### src/rtl/uart_pkg.sv
// Shared UART definitions: FSM state encoding, field widths and the default
// baud divisor, common to transmitter and receiver.
package uart_pkg;

    localparam int unsigned CNT_W  = 13;
    localparam int unsigned DATA_W = 8;
    localparam int unsigned IDX_W  = 3;

    // 50 MHz system clock / 9600 baud
    localparam logic [CNT_W-1:0] BPS_DEFAULT = 13'd5208;

    typedef enum logic [1:0] {
        IDLE  = 2'd0,
        START = 2'd1,
        DATA  = 2'd2,
        STOP  = 2'd3
    } uart_state_e;

endpackage

### src/rtl/uart_tx_baud.sv
// Bit-period counter: runs 0..BPS_CNT-1 while enabled, held at 0 otherwise.
module uart_tx_baud
    import uart_pkg::*;
#(
    parameter logic [12:0] BPS_CNT = BPS_DEFAULT
) (
    input  logic clk,
    input  logic rst_n,
    input  logic en,
    output logic bit_end
);

    logic [CNT_W-1:0] count;

    // Decoded from the count register only; count idles at 0 and BPS_CNT >= 2,
    // so bit_end can never assert while disabled.
    assign bit_end = (count == BPS_CNT - 13'd1);

    always_ff @(posedge clk or negedge rst_n) begin
        if (!rst_n) begin
            count <= '0;
        end else if (!en || bit_end) begin
            count <= '0;
        end else begin
            count <= count + 13'd1;
        end
    end

endmodule

### src/rtl/uart_tx.sv
// 8N1 UART transmitter: start bit, 8 data bits LSB first, stop bit, with
// busy/done handshake and fully registered outputs.
module uart_tx
    import uart_pkg::*;
#(
    parameter logic [12:0] BPS_CNT = BPS_DEFAULT
) (
    input  logic       clk,
    input  logic       rst_n,
    input  logic       tx_start,
    input  logic [7:0] tx_data,
    output logic       tx,
    output logic       tx_busy,
    output logic       tx_done
);

    uart_state_e       state;
    logic [DATA_W-1:0] shift;
    logic [IDX_W-1:0]  idx;
    logic              bit_end;
    logic              baud_en;

    // Counter runs in every state except IDLE, so it starts from 0 on the
    // first cycle of the start bit.
    assign baud_en = (state != IDLE);

    uart_tx_baud #(
        .BPS_CNT (BPS_CNT)
    ) u_baud (
        .clk     (clk),
        .rst_n   (rst_n),
        .en      (baud_en),
        .bit_end (bit_end)
    );

    always_ff @(posedge clk or negedge rst_n) begin
        if (!rst_n) begin
            state   <= IDLE;
            shift   <= '0;
            idx     <= '0;
            tx      <= 1'b1;
            tx_busy <= 1'b0;
            tx_done <= 1'b0;
        end else begin
            tx_done <= 1'b0;
            case (state)
                IDLE: begin
                    if (tx_start) begin
                        shift   <= tx_data;
                        idx     <= '0;
                        tx      <= 1'b0;
                        tx_busy <= 1'b1;
                        state   <= START;
                    end
                end
                START: begin
                    if (bit_end) begin
                        tx    <= shift[0];
                        state <= DATA;
                    end
                end
                DATA: begin
                    // tx presents the next bit while the register shifts under it
                    if (bit_end) begin
                        shift <= shift >> 1;
                        idx   <= idx + 3'd1;
                        if (idx == 3'd7) begin
                            tx    <= 1'b1;
                            state <= STOP;
                        end else begin
                            tx <= shift[1];
                        end
                    end
                end
                STOP: begin
                    if (bit_end) begin
                        tx_done <= 1'b1;
                        tx_busy <= 1'b0;
                        state   <= IDLE;
                    end
                end
                default: state <= IDLE;
            endcase
        end
    end

endmodule

### config.mk
export PLATFORM = asap7
export DESIGN_NAME = uart_tx
export DESIGN_NICKNAME = d
export VERILOG_FILES = /design/src/rtl/uart_pkg.sv /design/src/rtl/uart_tx_baud.sv /design/src/rtl/uart_tx.sv
export SDC_FILE = /design/constraint.sdc
export NUM_CORES = 1
export LEC_CHECK = 0
export BUFFER_PORTS_ARGS = -buffer_cell BUFx4_ASAP7_75t_R
export CAP_MARGIN = 0
export CORE_MARGIN = 1.5
export CORE_UTILIZATION = 60
export CORNER = WC
export CTS_CLUSTER_DIAMETER = 5
export DETAILED_ROUTE_END_ITERATION = 16
export PLACE_DENSITY = 0.81
export SLEW_MARGIN = 20
export SYNTH_ARGS = -nofsm -noshare
export SYNTH_HDL_FRONTEND = slang
export SYNTH_SLANG_ARGS = --single-unit
### constraint.sdc
# times in ps, capacitances in fF
create_clock -name clk -period 570 [get_ports clk]
set_clock_uncertainty 20 [all_clocks]
set_input_delay 57 -clock clk [delete_from_list [all_inputs] [get_ports clk]]
set_output_delay 57 -clock clk [all_outputs]
set_load 2 [all_outputs]
==> metrics, run 1 <==
CTS H-tree lvls 2; Area after DPL 29.8 um^2; Crit Path Class flip-flop to flip-flop; Detailed Route Iter0 Violations 58; fraction of layout cells with a size suffix above 1 27.6%; cell mode on critical path OR5x1; number of buffers added on ports 13; CP Max Fanout 7; CTS sink count 29; RSZ-0062 raised after global routing false; fin util 72.1%; Worst slew margin 39.9%; Area contributors post-synth DFFASRHQNx1 41%, AND3x1 6.1%, NAND2x1 5.5%; number of synthesis warnings 1; Netlist cell types 30; PwrDens 2320 nW/um^2; startpoint types flip-flop; multi-input logic area approximately 13 um^2; Filler Cell Count ~230; most frequent cells in the layout 29 x DFFASRHQNx1, 29 x TIEHIx1, 25 x INVx1, 19 x AND3x1, 17 x NAND2x1; vias per inst 7.03; remaining global-route overflow 0; Starting Density ~62%; register bit total from synthesis 29; Slowest-stage cell, CP DFFASRHQNx1; Worst Hold Class input port to async pin; RePlAce Congestion 0.526; FF/Latch Area 11.0 um^2; final hold vios 0; Seq/Total Area, Yosys about two fifths; Core ar. 43.4 um^2; outcome finished clean; drt pass-1 iters 4; chip width 9.72 um; vias in the first global route 1791; max cap viols 0; Slew @ Worst Pin 192 ps; cell area after layout ~31 um^2; P_leak 346 nW; Final #Nets 256; pre-CTS WS approximately 110 ps; Ant. Diodes 0; Critical Path AT 497 ps; ANT nets after route 0; clock slew at reported path FFs 44 ps; worst reg2reg setup slack 103 ps; Mapped Cells 205; R2R Path Start u_baud.count[0]; worst reg2reg path depth 4; vertical die dimension 9.72 um; Worst Path Buf+Inv 0; worst hold slack 12.6 ps; critical path, cell by cell OR5x1 -> OR5x1 -> XNOR2x2 -> AND2x2; final period utilization 82.0%; gr usage total under 10%; Setup Viol. Count Final 0; I/O Pins 14; CP max stage delay 133 ps; Resize count post-CTS 0; clock root buffer master BUFx2; CP top delay family simple AND/OR/NAND/NOR gates; fmax 2140 MHz; Yosys top cell by area DFFASRHQNx1; Placement Rows 24; largest net degree at the start of global routing 29; Setup crit end kind flip-flop; Clock Path Buffers 2; Final Worst Setup Slack 103 ps; Period minus WS final ~470 ps; first-pass GRT wire length 840 um; Remaining DRCs 0; R2R Path End u_baud.count[11]; Syn-to-layout area delta 15.6%; Synth Cell Area approximately 27 um^2; Final HPWL DP 353 um; routed vias 2068; worst vdd ir 0.592 mV; Worst Path Required 600 ps; die footprint 94.5 um^2; Stages on worst setup path 4; Worst-Skew Late Latency ~77 ps; TritonCTS clock tree done; setup total negative slack 0 ps; top-area cell type share of the netlist area between 40 and 50%; total CTS buffers 5; wire per inst 1.73 um; final WL 509 um; Slew Limit Fails 0; Syn Area/Cell 0.132 um^2
[where the power goes]
part	internal [W]	total, W	leakage (nW)	switching [W]
sequential	0.0000279	0.0000280	58.6	0
clock	0.0000219	0.0000383	15.6	0.0000164
combinational	0.00000277	0.00000622	272	0.00000318
total	0.0000526	0.0000725	346	0.0000195
[worst register-to-register path: cells and delay by family (launching register included)]
family	cells	stage delay [ps]
xor gates and xnor gates	1	52
DFF	1	133
and+or+nand+nor	3	236
[layout make-up]
class,instances,area share (%)
tap,48,4.47
clock buffer,8,2.93
inverter,25,3.49
tie,29,4.05
multi-input combinational,131,42.9
timing repair buffer,24,7.08
sequential,29,35.1
[registers in the layout (all words and copies together), names as in the netlist]
| signal | count |
|---|---|
| idx | 3 |
| shift | 8 |
| tx | 1 |
| state | 2 |
| u_baud.count | 13 |
| tx_done | 1 |
| tx_busy | 1 |
[Yosys cell counts]
library cell / n
OR5x2: 1
TIEHIx1: 1
OR3x1: 15
OR4x2: 1
AND3x1: 19
AOI21x1: 1
BUFx6f: 1
BUFx2: 14
OAI21x1: 6
DFFASRHQNx1: 29
BUFx4f: 1
AO221x1: 9
AOI22x1: 1
BUFx3: 3
AND4x1: 1
XOR2x2: 2
OA21x2: 9
NAND2x1: 17
XNOR2x2: 3
AND2x2: 11
NOR3x1: 1
OR5x1: 5
OA211x2: 7
AND5x1: 4
OR4x1: 1
AO21x1: 9
INVx1: 25
NOR2x1: 5
AO32x1: 1
OR2x2: 2
[per-layer routing]
metal | vias up | track usage, % | wire [um]
M1 | 762 | - | -
M2 | 1111 | 16.1 | 182
M3 | 179 | 11.9 | 238
M4 | 16 | 2.72 | 72
M5 | 0 | 2.30 | 16
M6 | 0 | 0 | 0
M7 | - | 0 | 0
[worst max-delay path by stage]
stage,from,to,slack [ps]
after floorplan,u_baud.count[0],state[0],121
after global placement,u_baud.count[0],u_baud.count[11],118
after detailed placement,u_baud.count[0],u_baud.count[11],111
after CTS,u_baud.count[0],u_baud.count[11],105
after global routing,u_baud.count[0],u_baud.count[11],95
final,u_baud.count[0],u_baud.count[11],103
[kinds of logic (layout without fill, tap and decap cells)]
group           Yosys count  in the layout  synth area share [%]
xor+xnor                  5              5                  2.96
buf+inv                  44             57                  9.74
flops                    29             29                  40.6
compound gates           43             43                  18.1
other cells               1             29                 0.161
simple gates             83             83                  28.4
[metrics by stage]
stage	total power, W	cells
final	0.0000725	294
after global routing	0.0000750	294
after CTS	0.0000728	291
after detailed placement	0.0000346	279
after global placement	0.0000345	279
after floorplan	0.0000322	233
[timing repair]
item	in CTS	in global routing
setup buffers	0	0
hold endpoints to repair	29	1
hold buffers	4	1
No activity file was read; power rests on OpenSTA's default activity.
==> run 2: changes to the inputs <==
Settings changed: ABC_AREA set to 1.
Clock period 570 ps to 450 ps, I/O delays scaled along.
==> metrics, run 2 <==
Starting Density 62.5% (+0.080 points); Remaining DRCs 0 (unchanged); worst reg2reg path depth 9 (+5); ANT nets after route 0 (unchanged); Syn-to-layout area delta 21.6%; routed vias 1713 (-17%); Async S/R FF share, synth 100% (unchanged); fin util 76.0% (+3.9 points); die footprint 89.3 um^2 (-5.5%); worst vdd ir 1.22 mV (+110%); setup total negative slack 0 ps (unchanged); Post-synth top cells 35 x INVx1, 31 x NAND2x1, 29 x DFFASRHQNx1; Worst Path Required 472 ps (-128 ps); max cap viols 0 (unchanged); Worst slew margin 43.4% (+3.5 points); final hold vios 0 (unchanged); Yosys top cell by area DFFASRHQNx1; M3 WL post-DR 215 um (-9.7%); Final #Nets 263 (+2.7%); max reg flops 13 (unchanged); final WL 404 um (-21%); Netlist cell types 25 (-17%); Setup Viol. Count Final 0 (unchanged); Period minus WS final 430 ps (-37.2 ps); CTS sink count 29 (unchanged); Most flops, register u_baud.count; Worst-Skew Late Latency 74 ps (-3 ps); total CTS buffers 5 (unchanged); drt pass-1 iters 3 (-1); Ant. Diodes 0 (unchanged); M4 wire len 35 um (-51%); outcome finished clean; Syn Area/Cell 0.130 um^2 (-1.7%); Synth Cell Area 24.9 um^2 (-7.9%); I/O Pins 14 (unchanged); gr usage total 6.19% (-0.54 points); Mapped Cells 192 (-6.3%); RePlAce Congestion 0.517 (-1.8%); register bit total from synthesis 29 (unchanged); fraction of layout cells with a size suffix above 1 21.0% (-6.6 points); CP Max Fanout 20 (+13); Worst Hold Class input port to async pin; vias in the first global route 1673 (-6.6%); Most used DFF post-synth DFFASRHQNx1; startpoint types flip-flop; clock slew at reported path FFs 38 ps (-6 ps); RSZ-0062 raised after global routing false; remaining global-route overflow 0 (unchanged); number of synthesis warnings 1 (unchanged); wire per inst 1.36 um (-22%); Crit Path Class flip-flop to flip-flop; chip width 9.45 um (-2.8%); CTS H-tree lvls 2 (unchanged); Core ar. 39.9 um^2 (-8.0%); most frequent cells in the layout 35 x INVx1, 31 x NAND2x1, 29 x DFFASRHQNx1, 29 x TIEHIx1, 20 x BUFx2; TritonCTS clock tree done; vias per inst 5.75 (-18%); PwrDens 2570 nW/um^2 (+11%); top-area cell type share of the netlist area 44.1% (+3.5 points); R2R Path Start u_baud.count[0]; Setup crit end kind flip-flop; first-pass GRT wire length 717 um (-15%); Area contributors post-synth DFFASRHQNx1 44%, NAND2x1 11%, OAI21x1 7.9%; final period utilization 95.6% (+14 points); Regs by FF count u_baud.count x13, shift x8, idx x3; Placement Rows 23 (-4.2%); M2 wire length 144 um (-21%); Clock Path Buffers 2 (unchanged); Slew @ Worst Pin 181 ps (-11.1 ps); P_leak 355 nW (+2.8%); fmax 2320 MHz (+8.6%); Final HPWL DP 314 um (-11%); Detailed Route Iter0 Violations 19 (-67%); largest net degree at the start of global routing 29 (unchanged); clock root buffer master BUFx2; top-count cell post-synth INVx1; vertical die dimension 9.45 um (-2.8%); Critical Path AT 452 ps (-45 ps); R2R Path End shift[7]; number of buffers added on ports 13 (unchanged); Seq/Total Area, Yosys 44.1% (+3.5 points); worst reg2reg setup slack 20 ps (-83 ps); Slew Limit Fails 0 (unchanged); commonest non-fill, non-tap cell in the layout INVx1
## run 2: repair_timing
action / 4_1_cts / 5_1_grt
setup endpoints to repair: 0 / 0
gates resized for setup: 0 / 0
setup buffers: 0 / 0
hold buffers: 5 / 0
endpoints found under the hold margin: 30 / 0
## run 2: layout make-up
cell class	count	area, um^2
tie cells	29	1.27
clock inverters	1	0.0729
flip-flops and latches	29	11.0
inverters	39	1.78
well taps	46	1.34
multi-input cells	119	11.7
clock buffers	6	0.569
repair buffers	29	2.57
fillers	202	9.58
## run 2: through the flow
step	total power, W	hold slack (ps)	std cells	worst slack (ps)	instance area [um^2]
2_1_floorplan	0.0000390	-17.8	220	40.5	26.2
3_3_place_gp	0.0000421	52.4	286	34.7	29.3
3_5_place_dp	0.0000421	52.6	286	23.6	29.3
4_1_cts	0.0000782	1.08	298	20.6	30.3
5_1_grt	0.0000807	2.80	298	2.64	30.3
6_report	0.0000780	5.77	298	19.8	30.3
## run 2: worst max-delay path by stage
| stage | from | end | slack [ps] | depth (start not counted) |
|---|---|---|---|---|
| after floorplan | u_baud.count[0] | idx[2] | 41 | 9 |
| after global placement | u_baud.count[0] | shift[7] | 35 | 9 |
| after detailed placement | u_baud.count[0] | shift[7] | 24 | 9 |
| after CTS | u_baud.count[0] | shift[7] | 21 | 9 |
| after global routing | u_baud.count[10] | shift[7] | 3 | 9 |
| final | u_baud.count[0] | shift[7] | 20 | 9 |
## run 2: report_power, final
group	switching (W)	leakage, nW	internal, W
clock	0.0000196	10.0	0.0000168
combinational	0.00000315	285	0.00000202
sequential	0	59.9	0.0000361
total	0.0000227	355	0.0000549
## run 2: per-layer routing
layer	share of wire (%)	global-route usage [%]	vias up
M6	0	0	0
M5	2.0	1.57	0
M2	36	13.3	928
M7	0	0	-
M4	8.7	2.30	12
M3	53	12.9	83
M1	-	-	690
## run 2: cells by family after synthesis
group                  Yosys count  share of synthesized area, %
and+or+nand+nor                 79                          29.7
buffers and inverters           43                          8.71
AOI/OAI and AO/OA               40                          17.4
DFF                             29                          44.1
other                            1                         0.175
## run 2: worst max-delay path, cell delays in order, from the launching register on
cell and delay, ps:
DFFASRHQNx1 112, NOR2x2 35, NAND2x2 36, INVx2 25, NAND2x2 23, NOR2x1 25, AOI21x1 24, BUFx6f 48
INVx2 21, OAI22x1 22
==> run 3: changes to the inputs <==
Settings changed: GPL_TIMING_DRIVEN set to 0, REMOVE_ABC_BUFFERS set to 1, SETUP_SLACK_MARGIN set to 2.0.
==> metrics, run 3 (same netlist as run 2, synthesis figures left out) <==
commonest non-fill, non-tap cell in the layout INVx1; CTS sink count 29 (unchanged); total CTS buffers 5 (unchanged); Worst Path Required 475 ps (+3 ps); setup total negative slack 0 ps (unchanged); R2R Path Start u_baud.count[1]; gr usage total 6.11% (-0.080 points); remaining global-route overflow 0 (unchanged); Critical Path Start u_baud.count[1]; max cap viols 0 (unchanged); Clock Path Buffers 2 (unchanged); Detailed Route Iter0 Violations 40 (+21); Period minus WS final 433 ps (+2.92 ps); final hold vios 0 (unchanged); first-pass GRT wire length 706 um (-1.5%); chip width 9.45 um (unchanged); die footprint 89.3 um^2 (unchanged); largest net degree at the start of global routing 30 (+3.4%); Critical Path AT 458 ps (+6 ps); Remaining DRCs 0 (unchanged); Syn-to-layout area delta 25.5%; Setup Viol. Count Final 0 (unchanged); RePlAce Congestion 0.482 (-6.7%); RSZ-0062 raised after global routing false; most frequent cells in the layout 35 x INVx1, 31 x NAND2x1, 29 x DFFASRHQNx1, 29 x TIEHIx1, 26 x BUFx2; Worst slew margin 39.9% (-3.5 points); Final #Nets 271 (+3.0%); PwrDens 2780 nW/um^2 (+8.1%); Filler Cell Count 189 (-6.4%); wire per inst 1.40 um (+3.3%); vias in the first global route 1702 (+1.7%); Setup crit end kind flip-flop; final WL 430 um (+6.4%); worst reg2reg path depth 10 (+1); max reg flops 13 (unchanged); worst reg2reg setup slack 17 ps (-3 ps); Worst-Skew Late Latency 77 ps (+3 ps); worst vdd ir 1.40 mV (+15%); clock slew at reported path FFs 47 ps (+9 ps); Starting Density 62.5% (unchanged); Placed Cells 278 (-2.8%); Slew Limit Fails 0 (unchanged); I/O Pins 14 (unchanged); final period utilization 96.3% (+0.65 points); final non-filler cell total 307 (+3.0%); ANT nets after route 0 (unchanged); Worst Hold Class input port to flip-flop; Placement Rows 23 (unchanged); routed vias 1785 (+4.2%); Core ar. 39.9 um^2 (unchanged); startpoint types flip-flop; Crit Path Class flip-flop to flip-flop; R2R Path End shift[2]; Critical Path Sink shift[2]; clock root buffer master BUFx2; Ant. Diodes 0 (unchanged); TritonCTS clock tree done; CTS H-tree lvls 2 (unchanged); Slew @ Worst Pin 192 ps (+11.2 ps); Most flops, register u_baud.count; fin util 78.4% (+2.4 points); number of buffers added on ports 13 (unchanged); vias per inst 5.81 (+1.1%); Final HPWL DP 302 um (-3.7%); drt pass-1 iters 2 (-1); CP Max Fanout 7 (-65%); Regs by FF count u_baud.count x13, shift x8, idx x3; worst hold slack 4.29 ps (-1.48 ps); hold path depth 4; outcome finished clean; P_leak 380 nW (+7.0%); vertical die dimension 9.45 um (unchanged); fmax 2310 MHz (-0.67%); fraction of layout cells with a size suffix above 1 24.1% (+3.1 points)
==> run 3: cell types whose count changed in the layout (fill, tap and decap cells not counted) <==
cell,change
BUFx10,+1
BUFx6f,+1
NOR2x2,+1
BUFx3,+1
NOR2x1,-1
INVx3,-1
BUFx4f,+1
BUFx2,+6
==> run 3: timing repair <==
action | CTS | global route
pin swaps | 0 | 2
endpoints found under the hold margin | 30 | 0
gates resized for setup | 1 | 0
setup buffers | 7 | 11
hold buffers | 3 | 0
setup endpoints to repair | 11 | 7
==> run 3: routing by layer <==
metal	part of all wire [%]	track usage, %	routed length, um
M5	2.8	2.52	12
M3	53	12.8	228
M2	35	12.4	151
M4	8.6	1.93	37
M6	0	0	0
M7	0	0	0
==> run 3: power by group <==
group          switching [W]  internal [W]   total [W]
logic             0.00000309    0.00000185  0.00000524
registers                  0     0.0000360   0.0000361
clock network      0.0000207     0.0000250   0.0000457
total              0.0000238     0.0000629   0.0000871
==> run 3: critical path: stages, from the launching register on <==
cell         delay [ps]
DFFASRHQNx1         110
NOR2x2               29
NAND2x2              33
INVx2                24
NAND2x2              22
NOR2x1               27
AOI21x1              28
BUFx6f               37
BUFx4f               37
NAND2x1              20
OAI21x1              13
==> run 3: layout make-up <==
type                       count  area, um^2  area share [%]
tap                           46        1.34            4.29
inverter                      39        1.78            5.68
clock buffer                   8       0.846            2.70
tie                           29        1.27            4.05
sequential                    29        11.0            35.1
multi-input combinational    119        11.8            37.7
timing repair buffer          37        3.28            10.5
==> run 3: worst min path at each step <==
stage	to	startpoint	slack [ps]
CTS	shift[1]	tx_data[1]	3
global placement	idx[0]	rst_n	52
global route	shift[1]	tx_data[1]	2
floorplan	tx	rst_n	-18
detailed placement	idx[1]	rst_n	53
finish	shift[1]	tx_data[1]	4
==> run 3: metrics by stage <==
step / instance area, um^2 / worst slack [ps] / power (W)
6_report: 31.3 / 16.9 / 0.0000871
5_1_grt: 31.3 / 3.65 / 0.0000901
4_1_cts: 30.5 / 10.5 / 0.0000874
3_5_place_dp: 28.9 / -57.3 / 0.0000421
3_3_place_gp: 28.4 / -91.3 / 0.0000420
2_1_floorplan: 25.8 / -56.3 / 0.0000389
